==> src/rtl/gate_equiv_sequencer.sv <==
// Sweeps every input vector through two implementations of a function and compares them,
// capturing both truth tables, the mismatch count and the lowest failing minterm.
module gate_equiv_sequencer #(
    parameter int N_IN   = 2,
    parameter int SETTLE = 1
) (
    input  logic                 clk,
    input  logic                 rst_n,
    input  logic                 start,
    input  logic                 abort,
    input  logic                 sa,
    input  logic                 sb,
    output logic [N_IN-1:0]      x_out,
    output logic                 busy,
    output logic                 done,
    output logic                 pass,
    output logic [N_IN:0]        mismatch_cnt,
    output logic [N_IN-1:0]      first_fail,
    output logic [2**N_IN-1:0]   tt_a,
    output logic [2**N_IN-1:0]   tt_b
);

    localparam int               NT          = 2**N_IN;
    localparam logic [N_IN-1:0]  X_LAST      = {N_IN{1'b1}};
    localparam logic [N_IN:0]    CNT_MAX     = (N_IN+1)'(NT);
    localparam logic [3:0]       SETTLE_LAST = 4'(SETTLE-1);

    typedef enum logic [1:0] {S_IDLE, S_DRIVE, S_SAMPLE, S_DONE} state_t;

    state_t              state_q;
    logic [N_IN-1:0]     x_q;
    logic [3:0]          settle_q;
    logic                busy_q;
    logic                done_q;
    logic                pass_q;
    logic [N_IN:0]       mcnt_q;
    logic [N_IN:0]       mcnt_d;
    logic [N_IN-1:0]     ff_q;
    logic [NT-1:0]       tta_q;
    logic [NT-1:0]       ttb_q;

    assign mcnt_d = (mcnt_q == CNT_MAX) ? mcnt_q : mcnt_q + 1'b1;

    always_ff @(posedge clk or negedge rst_n) begin
        if (!rst_n) begin
            state_q  <= S_IDLE;
            x_q      <= '0;
            settle_q <= '0;
            busy_q   <= 1'b0;
            done_q   <= 1'b0;
            pass_q   <= 1'b0;
            mcnt_q   <= '0;
            ff_q     <= '0;
            tta_q    <= '0;
            ttb_q    <= '0;
        end else begin
            case (state_q)
                S_IDLE: begin
                    if (start && !abort) begin
                        state_q  <= S_DRIVE;
                        x_q      <= '0;
                        settle_q <= '0;
                        busy_q   <= 1'b1;
                        pass_q   <= 1'b0;
                        mcnt_q   <= '0;
                        ff_q     <= '0;
                        tta_q    <= '0;
                        ttb_q    <= '0;
                    end
                end
                S_DRIVE: begin
                    if (abort) begin
                        state_q <= S_IDLE;
                        busy_q  <= 1'b0;
                        pass_q  <= 1'b0;
                    end else if (settle_q == SETTLE_LAST) begin
                        state_q <= S_SAMPLE;
                    end else begin
                        settle_q <= settle_q + 4'd1;
                    end
                end
                S_SAMPLE: begin
                    // abort wins: the minterm under test is dropped, not recorded
                    if (abort) begin
                        state_q <= S_IDLE;
                        busy_q  <= 1'b0;
                        pass_q  <= 1'b0;
                    end else begin
                        tta_q[x_q] <= sa;
                        ttb_q[x_q] <= sb;
                        if (sa != sb) begin
                            mcnt_q <= mcnt_d;
                            if (mcnt_q == '0) ff_q <= x_q;
                        end
                        if (x_q == X_LAST) begin
                            state_q <= S_DONE;
                            busy_q  <= 1'b0;
                            done_q  <= 1'b1;
                        end else begin
                            state_q  <= S_DRIVE;
                            x_q      <= x_q + 1'b1;
                            settle_q <= '0;
                        end
                    end
                end
                S_DONE: begin
                    state_q <= S_IDLE;
                    done_q  <= 1'b0;
                    pass_q  <= (mcnt_q == '0);
                end
                default: state_q <= S_IDLE;
            endcase
        end
    end

    assign x_out        = x_q;
    assign busy         = busy_q;
    assign done         = done_q;
    assign pass         = pass_q;
    assign mismatch_cnt = mcnt_q;
    assign first_fail   = ff_q;
    assign tt_a         = tta_q;
    assign tt_b         = ttb_q;

endmodule

==> config.mk <==
export PLATFORM = ihp-sg13g2
export DESIGN_NAME = gate_equiv_sequencer
export DESIGN_NICKNAME = d
export VERILOG_FILES = /design/src/rtl/gate_equiv_sequencer.sv
export SDC_FILE = /design/constraint.sdc
export NUM_CORES = 1
export LEC_CHECK = 0
export BUFFER_PORTS_ARGS = -buffer_cell sg13g2_buf_4
export CORE_MARGIN = 24
export CORE_UTILIZATION = 50
export CTS_CLUSTER_SIZE = 5
export DETAILED_ROUTE_END_ITERATION = 8
export GPL_TIMING_DRIVEN = 1
export HOLD_SLACK_MARGIN = 0.03
export PLACE_DENSITY = 0.76
export SLEW_MARGIN = 20
export SYNTH_ARGS = -nofsm -noshare
export SYNTH_HDL_FRONTEND = slang
export SYNTH_SLANG_ARGS = --single-unit
==> constraint.sdc <==
create_clock -name clk -period 0.8 [get_ports clk]
set_input_delay 0.04 -clock clk [delete_from_list [all_inputs] [get_ports clk]]
set_output_delay 0.04 -clock clk [all_outputs]
set_load 0.02 [all_outputs]
==> ihp-sg13g2_excerpts/config.mk <==
# From ihp-sg13g2/config.mk (excerpt)
# The design's config.mk overrides what is set with ?=.
export DONT_USE_CELLS += \
sg13g2_lgcp_1 \
sg13g2_sighold \
sg13g2_slgcp_1 \
sg13g2_dfrbp_2
export IO_PLACER_V ?= Metal2
export IO_PLACER_H ?= Metal3
export CORE_MARGIN ?= 17.5
export PLACE_DENSITY ?= 0.65
export MIN_ROUTING_LAYER    ?= Metal2
export MAX_ROUTING_LAYER    ?= Metal5
==> ihp-sg13g2_excerpts/tech.lef <==
# From ihp-sg13g2/lef/sg13g2_tech.lef (excerpt)
LAYER Metal2
  TYPE ROUTING ;
  DIRECTION VERTICAL ;
  PITCH 0.48 ;
  WIDTH 0.20 ;
END Metal2
LAYER Metal3
  TYPE ROUTING ;
  DIRECTION HORIZONTAL ;
  PITCH 0.42 ;
  WIDTH 0.20 ;
END Metal3
LAYER Metal4
  TYPE ROUTING ;
  DIRECTION VERTICAL ;
  PITCH 0.48 ;
  WIDTH 0.20 ;
END Metal4
LAYER Metal5
  TYPE ROUTING ;
  DIRECTION HORIZONTAL ;
  PITCH 0.42 ;
  WIDTH 0.20 ;
END Metal5
# From ihp-sg13g2/lef/sg13g2_stdcell.lef (excerpt)
SITE CoreSite
  CLASS CORE ;
  SIZE 0.48 BY 3.78 ;
END CoreSite
==> ihp-sg13g2_excerpts/setRC.tcl <==
# From ihp-sg13g2/setRC.tcl (excerpt)
# kohm/um and pF/um, for estimates until the routed wires are extracted.
set_layer_rc -layer Metal2 -resistance 2.53519E-03 -capacitance 1.69121E-04
set_layer_rc -layer Metal3 -resistance 1.54329E-03 -capacitance 1.82832E-04
set_layer_rc -layer Metal4 -resistance 6.31424E-04 -capacitance 1.66454E-04
set_layer_rc -layer Metal5 -resistance 6.84051E-04 -capacitance 8.57431E-05
set_wire_rc -signal -resistance 2.07259E-03 -capacitance 1.73072E-04
set_wire_rc -clock -resistance 2.48603E-03 -capacitance 1.44812E-04
==> ihp-sg13g2_excerpts/cells.lib <==
/* Parts of the Liberty data used for synthesis and timing (excerpt, values as in the source). It
   holds, for a selection of cell families, the type with the most total area after synthesis of run
   1. Some cells of the worst setup path after synthesis of run 1 are included. Delay tables are
   given for some arcs of that path. Other cells, attributes and tables are omitted. */
/* ihp-sg13g2/lib/sg13g2_stdcell_typ_1p20V_25C.lib */
library (sg13g2_stdcell_typ_1p20V_25C) {
  delay_model : table_lookup;
  capacitive_load_unit (1,pf);
  leakage_power_unit : "1pW";
  time_unit : "1ns";
  voltage_unit : "1V";
  nom_temperature : 25;
  nom_voltage : 1.2;
  operating_conditions (sg13g2_stdcell_typ_1p20V_25C) {
    process : 1;
    temperature : 25;
    voltage : 1.2;
  }
  lu_table_template (TIMING_DELAY_7x7ds1) {
    variable_1 : input_net_transition;
    variable_2 : total_output_net_capacitance;
  }
  cell (sg13g2_and2_1) {
    area : 9.072;
    cell_leakage_power : 137.61;
    pin (X) {
      direction : "output";
      function : "(A*B)";
    }
    pin (A) {
      direction : "input";
      capacitance : 0.00254256;
      rise_capacitance : 0.00254437;
      fall_capacitance : 0.00254074;
    }
    pin (B) {
      direction : "input";
      capacitance : 0.00253612;
      rise_capacitance : 0.0025895;
      fall_capacitance : 0.00248274;
    }
  }
  cell (sg13g2_dfrbpq_1) {
    area : 48.9888;
    cell_leakage_power : 510.516;
    pin (Q) {
      direction : "output";
      function : "IQ";
      timing () {
        related_pin : "CLK";
        timing_sense : non_unate;
        timing_type : rising_edge;
        cell_rise (TIMING_DELAY_7x7ds1) {
          index_1 ("0.0186, 0.0966, 0.174, 0.3294, 0.6408, 1.263, 2.5074");
          index_2 ("0.001, 0.0234, 0.039, 0.0648, 0.108, 0.18, 0.3");
          values ( \
            "0.156312, 0.221556, 0.264872, 0.336742, 0.456284, 0.655461, 0.98727", \
            "0.193883, 0.259702, 0.303134, 0.374646, 0.494267, 0.693571, 1.02603", \
            "0.219552, 0.28525, 0.328671, 0.400172, 0.519756, 0.718981, 1.05283", \
            "0.258003, 0.323679, 0.367198, 0.438686, 0.558207, 0.75734, 1.0894", \
            "0.313349, 0.378983, 0.422406, 0.494019, 0.613563, 0.812697, 1.14462", \
            "0.389671, 0.455303, 0.498808, 0.570266, 0.689911, 0.889149, 1.22102", \
            "0.492522, 0.55849, 0.601935, 0.673454, 0.793027, 0.992345, 1.32417" \
          );
        }
      }
    }
    pin (CLK) {
      direction : "input";
      capacitance : 0.00276968;
      rise_capacitance : 0.00296935;
      fall_capacitance : 0.00253673;
    }
    pin (D) {
      direction : "input";
      capacitance : 0.00141962;
      rise_capacitance : 0.00140953;
      fall_capacitance : 0.00142972;
    }
    pin (RESET_B) {
      direction : "input";
      capacitance : 0.00508666;
      rise_capacitance : 0.00509659;
      fall_capacitance : 0.00507838;
    }
    ff (IQ,IQN) {
      clear : "RESET_B'";
      clocked_on : "CLK";
      next_state : "D";
    }
  }
  cell (sg13g2_mux2_1) {
    area : 18.144;
    cell_leakage_power : 246.339;
    pin (X) {
      direction : "output";
      function : "(!S*A0)+(S*A1)";
    }
    pin (A0) {
      direction : "input";
      capacitance : 0.00278055;
      rise_capacitance : 0.00282301;
      fall_capacitance : 0.00273808;
    }
    pin (A1) {
      direction : "input";
      capacitance : 0.00288461;
      rise_capacitance : 0.0029269;
      fall_capacitance : 0.00284232;
    }
    pin (S) {
      direction : "input";
      capacitance : 0.00505031;
      rise_capacitance : 0.00509659;
      fall_capacitance : 0.00500403;
    }
  }
  cell (sg13g2_nand4_1) {
    area : 10.8864;
    pin (Y) {
      direction : "output";
      function : "!(A*B*C*D)";
      timing () {
        related_pin : "D";
        timing_sense : negative_unate;
        timing_type : combinational;
        cell_fall (TIMING_DELAY_7x7ds1) {
          index_1 ("0.0186, 0.0966, 0.174, 0.3294, 0.6408, 1.263, 2.5074");
          index_2 ("0.001, 0.0234, 0.039, 0.0648, 0.108, 0.18, 0.3");
          values ( \
            "0.0829563, 0.26089, 0.383439, 0.585524, 0.924268, 1.4886, 2.429", \
            "0.108794, 0.289985, 0.412895, 0.615797, 0.954387, 1.51909, 2.45905", \
            "0.1265, 0.313436, 0.436884, 0.639755, 0.978807, 1.54337, 2.48389", \
            "0.15249, 0.354015, 0.480567, 0.684932, 1.02435, 1.58912, 2.53059", \
            "0.187634, 0.422377, 0.557601, 0.77073, 1.11463, 1.68012, 2.62139", \
            "0.228723, 0.531543, 0.685669, 0.918641, 1.28188, 1.86062, 2.80524", \
            "0.284925, 0.693449, 0.885356, 1.15815, 1.56272, 2.18255, 3.1595" \
          );
        }
      }
    }
    pin (A) {
      direction : "input";
      capacitance : 0.00287103;
      rise_capacitance : 0.00290247;
      fall_capacitance : 0.00283958;
    }
    pin (B) {
      direction : "input";
      capacitance : 0.00301034;
      rise_capacitance : 0.00310698;
      fall_capacitance : 0.00291369;
    }
    pin (C) {
      direction : "input";
      capacitance : 0.00302907;
      rise_capacitance : 0.00313842;
      fall_capacitance : 0.00291972;
    }
    pin (D) {
      direction : "input";
      capacitance : 0.00299934;
      rise_capacitance : 0.00312127;
      fall_capacitance : 0.00287742;
    }
  }
  cell (sg13g2_nor2b_2) {
    area : 12.7008;
    pin (Y) {
      direction : "output";
      function : "!(A+!B_N)";
      timing () {
        related_pin : "B_N";
        timing_sense : positive_unate;
        timing_type : combinational;
        cell_rise (TIMING_DELAY_7x7ds1) {
          index_1 ("0.0186, 0.0966, 0.174, 0.3294, 0.6408, 1.263, 2.5074");
          index_2 ("0.001, 0.0468, 0.078, 0.1296, 0.216, 0.36, 0.6");
          values ( \
            "0.0785573, 0.213982, 0.30378, 0.452294, 0.700361, 1.11411, 1.80351", \
            "0.116584, 0.252127, 0.34221, 0.490906, 0.739416, 1.15316, 1.84362", \
            "0.14183, 0.278166, 0.368214, 0.51686, 0.765546, 1.17908, 1.86885", \
            "0.178896, 0.316831, 0.406917, 0.555457, 0.803968, 1.21797, 1.90772", \
            "0.230183, 0.372619, 0.462722, 0.611102, 0.859727, 1.27363, 1.96328", \
            "0.299348, 0.451771, 0.541562, 0.690273, 0.938432, 1.35275, 2.04218", \
            "0.39223, 0.563752, 0.653312, 0.801278, 1.05065, 1.46385, 2.15312" \
          );
        }
      }
    }
    pin (A) {
      direction : "input";
      capacitance : 0.00567165;
      rise_capacitance : 0.00582798;
      fall_capacitance : 0.00551533;
    }
    pin (B_N) {
      direction : "input";
      capacitance : 0.00268047;
      rise_capacitance : 0.00272502;
      fall_capacitance : 0.00263592;
    }
  }
  cell (sg13g2_o21ai_1) {
    area : 9.072;
    cell_leakage_power : 126.64;
    pin (Y) {
      direction : "output";
      function : "!((A1+A2)*B1)";
    }
    pin (A1) {
      direction : "input";
      capacitance : 0.00337155;
      rise_capacitance : 0.00346418;
      fall_capacitance : 0.00327892;
    }
    pin (A2) {
      direction : "input";
      capacitance : 0.0033406;
      rise_capacitance : 0.00352754;
      fall_capacitance : 0.00315366;
    }
    pin (B1) {
      direction : "input";
      capacitance : 0.00320963;
      rise_capacitance : 0.00329962;
      fall_capacitance : 0.00311964;
    }
  }
}
# --- The excerpt's cells in the synthesized netlist of run 1 ---
synth_cells_by_type:
  columns: ["cell", "n", "total_area_um2"]
  rows:
  - ["dfrbpq_1", 24, 1175.7]
  - ["mux2_1", 6, 108.9]
  - ["o21ai_1", 12, 108.9]
  - ["and2_1", 11, 99.8]
  - ["nand4_1", 5, 54.4]
  - ["nor2b_2", 1, 12.7]
  - ["other types (24)", 83, 836.3]
  - ["total", 142, 2396.7]

# --- Worst setup path after synthesis of run 1, arc by arc ---
# OpenSTA, ideal clock, no wires.
synth_launch:
  path_type: "flip-flop to flip-flop"
  launch_clk_at_ns: 0.0000
synth_arcs:
  columns: ["cell", "arc", "edges", "input_slew_ns", "fanout", "load_cap_pF", "arc_delay_ns"]
  rows:
  - ["dfrbpq_1", "CLK -> Q", "rise -> rise", 0.0000, 3, 0.0256, 0.2184]
  - ["buf_16", "A -> X", "rise -> rise", 0.1117, 10, 0.0292, 0.1041]
  - ["nor2b_2", "B_N -> Y", "rise -> rise", 0.0256, 2, 0.0118, 0.1141]
  - ["buf_8", "A -> X", "rise -> rise", 0.0762, 10, 0.0280, 0.0945]
  - ["and3_1", "C -> X", "rise -> rise", 0.0300, 1, 0.0031, 0.1143]
  - ["nand4_1", "D -> Y", "rise -> fall", 0.0362, 1, 0.0031, 0.1057]
  - ["o21ai_1", "B1 -> Y", "fall -> rise", 0.0786, 1, 0.0014, 0.0462]
synth_path_end:
  arrival_time_ns: 0.7973
  t_required_ns: 0.6716
  path_slack_ns: -0.1257

==> impl_results.md, run 1 <==
* Maximum VDD drop at 10.7 mV
* Tap cells at 0
* Rel. slew slack at 91.9%
* H-tree depth reported by CTS at 2
* Number of synthesized register bits at 24
* Crit path required time at 0.91 ns
* Area occupied by multi-input gates at 1110 sq um
* Sequential cell area at 1180 sq um
* Clock sink total at 24
* Layout area overhead at 34.1%
* Slowest stage delay, CP at 0.22 ns
* Worst Hold Class: in -> reg
* Root Buffer: buf_2
* Antenna Nets Post-Route at 0
* CP Capture Type: register
* Synth Cell Area at 2400 sq um
* Clock skew at 0.0130 ns
* LEAKAGE at 100 nW
* Failing checks: negative setup slack
* Syn avg cell area at 16.9 sq um
* Sequential fraction of the synthesis area at 49.1%
* Final #Nets at 219
* DR pass1 iterations at 4
* Arrival @ worst endpoint at 1.02 ns
* Final hold vios at 0
* Worst flop-to-flop path startpoint: state_q[1]
* Pwr Total at 3.05 mW
* Worst path slowest cell: dfrbpq_2
* Startpoint types: register
* Min-delay src: sa
* GPL Wtd Cong at 0.521
* CTS tree: done
* Clock tree buffer depth at 2
* Pins over their fanout limit at 0
* Fmax at 1.10 GHz
* Max-Cap Viols at 0
* CP Max Fanout at 4
* Mapped Cells at 142
* DRC at 0
* Share of layout cells above drive strength 1 at 34.6%
* First-pass GRT wire length at 7820 um
* Clk Latency, worst-skew pair at 0.21 ns
* Via-to-Cell Ratio at 5.93
* Total CTS buffers at 5
* Row count at 17
* Vias in the first global route at 1,257
* Global-route usage over all layers at 5.01%
* Max Slew Vio Count at 0
* DRT iter0 DRCs at 95
* Final Cycle Share at 114%
* Crit path from: state_q[1]
* Status: finished with violations
* Port bufs at 23
* Distinct cells, synth at 30
* Die extent in x at 117 um
* Filler cells at 203
* Ys flop type: dfrbpq_1
* P per Cell Area at 948 nW/um^2
* Ranking of synthesized cells by area: dfrbpq_1 49%, mux2_1 4.5%, o21ai_1 4.5%
* WL final at 5010 um
* Setup CP Type: reg -> reg
* Pin count of the biggest net entering global routing at 9
* Core Region at 4440 sq um
* Hold Worst Slack at 0.119 ns
* Post-DP HPWL at 3710 um
* Synth top area share at 49.1%
* CP delay by family, top: flip-flops
* Via Count at 1,270
* Final setup margin at -0.110 ns
* Avg WL per Cell at 23.4 um
* Die Height at 117 um
* RSZ-0062 raised after global routing: yes
* Post-synthesis net count at 148
* Largest area contributor in the netlist: dfrbpq_1
* Synth warnings at 1
* # diodes at 0
* Reg clk slew, reported paths at 0.08 ns
* Die footprint at 13,700 sq um
* Io pins at 24
* Final setup fails at 21
* Initial Util at 54.0%
* Gr ovfl total at 0
* Crit-path cells: buf_2, nor2_2, buf_1, nand4_1, xnor2_1, a21o_1
* Initial antenna violation count at 0
* Minimum clock period at 0.910 ns
* Crit path buf inv count at 2
* Least-Margin Pin Slew at 0.203 ns
kinds of logic after synthesis:
group,count (synthesis),share of synthesized area [%]
buffers and inverters,19,7.72
muxes,6,4.54
and+or+nand+nor,65,25.7
AOI/OAI and AO/OA,23,9.91
DFF,24,49.1
xor gates and xnor gates,5,3.03
stage by stage:
step                util (%)  TNS, ns  cells  area (sq um)  setup WS, ns
finish                  72.3    -1.48    214          3210        -0.110
global route            72.3    -2.50    214          3210        -0.143
CTS                     69.5    -1.22    211          3090       -0.0858
detailed placement      65.7    -1.16    194          2920        -0.100
global placement        65.7   -0.658    194          2920       -0.0633
floorplan                  -   -0.194    142          2410       -0.0538
registers in the layout, summed over array words and instances (netlist names):
| signal | flops |
|---|---|
| state_q | 2 |
| x_out | 2 |
| pass | 1 |
| first_fail | 2 |
| tt_b | 4 |
| settle_q | 4 |
| done | 1 |
| tt_a | 4 |
| busy | 1 |
| mismatch_cnt | 3 |
placed cells by master, fill, tap and decap left out, types with 7 or more instances in the layout:
cell type   n
buf_1      29
buf_4      24
dfrbpq_1   20
buf_2      18
inv_1      13
o21ai_1    12
and2_1      8
nor3_2      7
nand2_1     7
layer usage:
layer	wire length (um)	vias to the layer above	track usage [%]	part of all wire, %
Metal1	-	648	-	-
Metal2	2650	575	12.6	53
Metal5	0	-	0	0
Metal4	211	0	0.269	4.2
Metal3	2150	47	7.74	43
synth_stat cells, types with 2 or more instances:
library cell and n:
inv_1 14, nand2b_1 6, nor2_1 6, nor3_1 5, dfrbpq_1 24, and2_1 11, and4_1 3, o21ai_1 12
and3_1 2, nor3_2 2, nand2_1 12, buf_8 2, nand3_1 5, a22oi_1 3, mux2_1 6, nor4_1 2
a21o_1 5, a21oi_1 2, xnor2_1 4, nor2_2 2, nand4_1 5
path summary, 6_finish.rpt:
check | slack [ns] | end | cells past startpoint
worst max register to register | -0.11 | settle_q[3] | 6
min in group asynchronous | 0.40 | settle_q[0] | 2
worst max-delay path | -0.11 | settle_q[3] | 6
max in group asynchronous | 0.19 | tt_a[1] | 3
worst min register to register | 0.31 | tt_a[1] | 2
worst min-delay path | 0.12 | tt_a[1] | 4
report_power, final:
part	switching [mW]	total, mW	internal [mW]
sequential	0.0859	1.89	1.80
combinational	0.373	0.735	0.362
clock	0.257	0.424	0.167
total	0.716	3.05	2.33
tightest hold or removal path, cell delays in order:
cell and delay, ns:
buf_4 0.07, and2_2 0.10, nand2_2 0.04, o21ai_1 0.04
final cells by class:
| class | instances | area share, % |
|---|---|---|
| Inverter | 14 | 2.43 |
| Multi-Input combinational cell | 99 | 34.6 |
| Clock buffer | 8 | 2.09 |
| Timing Repair Buffer | 69 | 24.1 |
| Sequential cell | 24 | 36.8 |
what timing repair did:
| action | in CTS | in global routing |
|---|---|---|
| pin swaps | 11 | 12 |
| hold endpoints to repair | 2 | 5 |
| gates cloned | 0 | 0 |
| setup buffers | 7 | 4 |
| setup endpoints to repair | 22 | 23 |
| gates resized for setup | 8 | 21 |
| hold buffers | 2 | 1 |
Note: power is estimated with default switching activity, not from simulation.
==> inputs of run 2 (changes only) <==
CORE_MARGIN = 25   (was 24)
CORE_UTILIZATION = 55   (was 50)
PLACE_DENSITY = 0.8   (was 0.76)
clock period = 1.2 ns   (was 0.8 ns; I/O delays follow)
==> run 2 against run 1 <==
Effect of this change: the flow now finishes without violations; setup slack improved by 0.23 ns; core utilization decreased by 6.5 points; combinational power shrank 47%; power is 38% lower; cell count shrank 17%; count of clock-buffer cells in the layout is 3 lower; routed wire length shrank 12%; first-iteration DRC count is 39% lower; non-clock buffer count is 34 lower; critical path depth is 1 higher; critical path type is now in -> reg; critical endpoint is now tt_b[3]; largest cell class unchanged.
==> impl_results.md, run 2 (synthesis gave the netlist of run 1 again) <==
* Clock Power Share at 12.8% (-1.1 points)
* Initial antenna violation count at 0 (unchanged)
* Layout Cells excl Fill at 177 (-17%)
* Total internal power at 1.45 mW (-38%)
* Reg clk slew, reported paths at 0.06 ns (-0.02 ns)
* Placed inst area at 2700 sq um (-7.4%)
* Logic pwr share at 20.6% (-3.5 points)
* Initial Util at 57.1% (+3.2 points)
* DRC at 0 (unchanged)
* Net switching fraction of the power at 22.9% (-0.58 points)
* Max-Cap Viols at 0 (unchanged)
* Least-Margin Pin Slew at 0.281 ns (+0.0775 ns)
* Resized cells post-CTS at 0 (-8)
* Clock sink total at 24 (unchanged)
* Status: finished clean
* Most frequent cells in the layout: 24 x dfrbpq_1, 23 x buf_4, 14 x inv_1
* P per Cell Area at 683 nW/um^2 (-28%)
* Setup_tns at 0 ns (+1.48 ns)
* Clk Latency, worst-skew pair at 0.20 ns (about the same)
* WL Metal3 at 2010 um (-6.4%)
* LEAKAGE at 105 nW (+5.1%)
* Die footprint at 13,500 sq um (-2.1%)
* Final #Nets at 185 (-16%)
* Root Buffer: buf_2
* Via-to-Cell Ratio at 6.35 (+7.0%)
* RSZ-0062 raised after global routing: no
* Sequential power share at 66.6% (+4.7 points)
* Fmax at 0.927 GHz
* Port bufs at 23 (unchanged)
* Rel. slew slack at 88.8% (-3.1 points)
* CP Capture Type: register
* Final setup fails at 0 (-100%)
* Setup CP Type: in -> reg
* # diodes at 0 (unchanged)
* Vias in the first global route at 1,106 (-12%)
* Global-route usage over all layers at 4.63% (-0.37 points)
* Minimum clock period at 1.08 ns
* Final setup margin at 0.121 ns (+0.231 ns)
* Share of layout cells above drive strength 1 at 19.2% (-15 points)
* Clock skew at 0.00838 ns (-0.00466 ns)
* Final hold vios at 0 (unchanged)
* WL final at 4390 um (-12%)
* Total CTS buffers at 5 (unchanged)
* Antenna Nets Post-Route at 0 (unchanged)
* Crit path required time at 1.27 ns (+0.36 ns)
* Tap cells at 0 (unchanged)
* Design area at 2760 sq um (-14%)
* Maximum VDD drop at 3.84 mV (-64%)
* First-pass GRT wire length at 7060 um (-9.7%)
* Startpoint types: primary input
* Core Region at 4190 sq um (-5.6%)
* Worst path slowest cell: dlygate4sd3_1
* Crit-path cells: dlygate4sd3_1, buf_4, nor2_2, and2_1, buf_1, nand4_1, o21ai_1
* Metal4 WL at 198 um (-6.2%)
* Slowest stage delay, CP at 0.36 ns (+0.14 ns)
* Die extent in x at 116 um (-1.0%)
* Clock tree buffer depth at 2 (unchanged)
* Most common cell after layout, fill and taps aside: dfrbpq_1
* Layout area overhead at 15.3%
* Row count at 17 (unchanged)
* DR pass1 iterations at 4 (unchanged)
* Die Height at 116 um (-1.0%)
* Io pins at 24 (unchanged)
* Pins over their fanout limit at 0 (unchanged)
* Gr ovfl total at 0 (unchanged)
* Max Slew Vio Count at 0 (unchanged)
* Sw power at 433 uW (-40%)
* GPL Wtd Cong at 0.475 (-8.9%)
* Avg WL per Cell at 24.8 um (+6.0%)
* CP Max Fanout at 8 (+4)
* Placed insts at 171 (-12%)
* Place WS at 0.198 ns (+0.298 ns)
* Pwr Total at 1.89 mW (-38%)
* Worst Hold Class: in -> reg
* CTS tree: done
* H-tree depth reported by CTS at 2 (unchanged)
* Final Cycle Share at 89.9%
* DRT iter0 DRCs at 58 (-39%)
* Via Count at 1,124 (-11%)
* Post-DP HPWL at 3540 um (-4.7%)
* Arrival @ worst endpoint at 1.15 ns (+0.13 ns)
* WL Metal2 at 2180 um (-18%)
* Pin count of the biggest net entering global routing at 9 (unchanged)
## run 2: cell types whose count changed in the layout (fill, tap and decap cells not counted), sizes merged
cell	change
dlygate4sd3	-2
buf	-35
## run 2: routing by layer
layer	up-vias	global-route usage (%)	part of all wire, %
Metal4	0	0.238	4.5
Metal3	40	7.44	46
Metal2	512	11.3	50
Metal1	572	-	-
Metal5	-	0	0
## run 2: critical path, delay by kind of cell
family,cells,cell delay (ns)
buffers and inverters,3,0.60
AOI/OAI and AO/OA,1,0.06
and+or+nand+nor,3,0.43
## run 2: path summary, 6_finish.rpt
kind | slack, ns | to | start | depth (start not counted)
worst max-delay path | 0.12 | tt_b[3] | abort | 7
worst min-delay path | 0.05 | tt_a[3] | sa | 3
worst max register to register | 0.16 | tt_b[3] | state_q[1] | 5
worst min register to register | 0.31 | tt_a[3] | tt_a[3] | 2
max in group asynchronous | 0.84 | tt_b[0] | rst_n | 2
min in group asynchronous | 0.07 | done | rst_n | 1
## run 2: cell type report
cell class	instances	area (sq um)
flip-flops and latches	24	1180
fillers	211	1430
multi-input cells	99	1040
clock buffers	5	45.4
repair buffers	35	430
inverters	14	76.2
## run 2: power groups by stage
stage	Combinational (mW)	Sequential, mW	Clock [mW]
6_report	0.389	1.26	0.242
5_1_grt	0.430	1.26	0.278
4_1_cts	0.393	1.26	0.253
3_5_place_dp	0.388	1.28	0
3_3_place_gp	0.383	1.27	0
2_1_floorplan	0.171	1.32	0
## run 2: stage by stage
stage / hold slack [ns] / util, %
floorplan: 0.116 / -
global placement: 0.235 / 64.4
detailed placement: 0.239 / 64.4
CTS: 0.0417 / 65.9
global route: 0.0331 / 65.9
finish: 0.0462 / 65.9
## run 2: what timing repair did
item | in CTS | in global routing
setup buffers | 0 | 0
setup endpoints to repair | 0 | 0
hold buffers | 1 | 0
hold endpoints to repair | 1 | 0
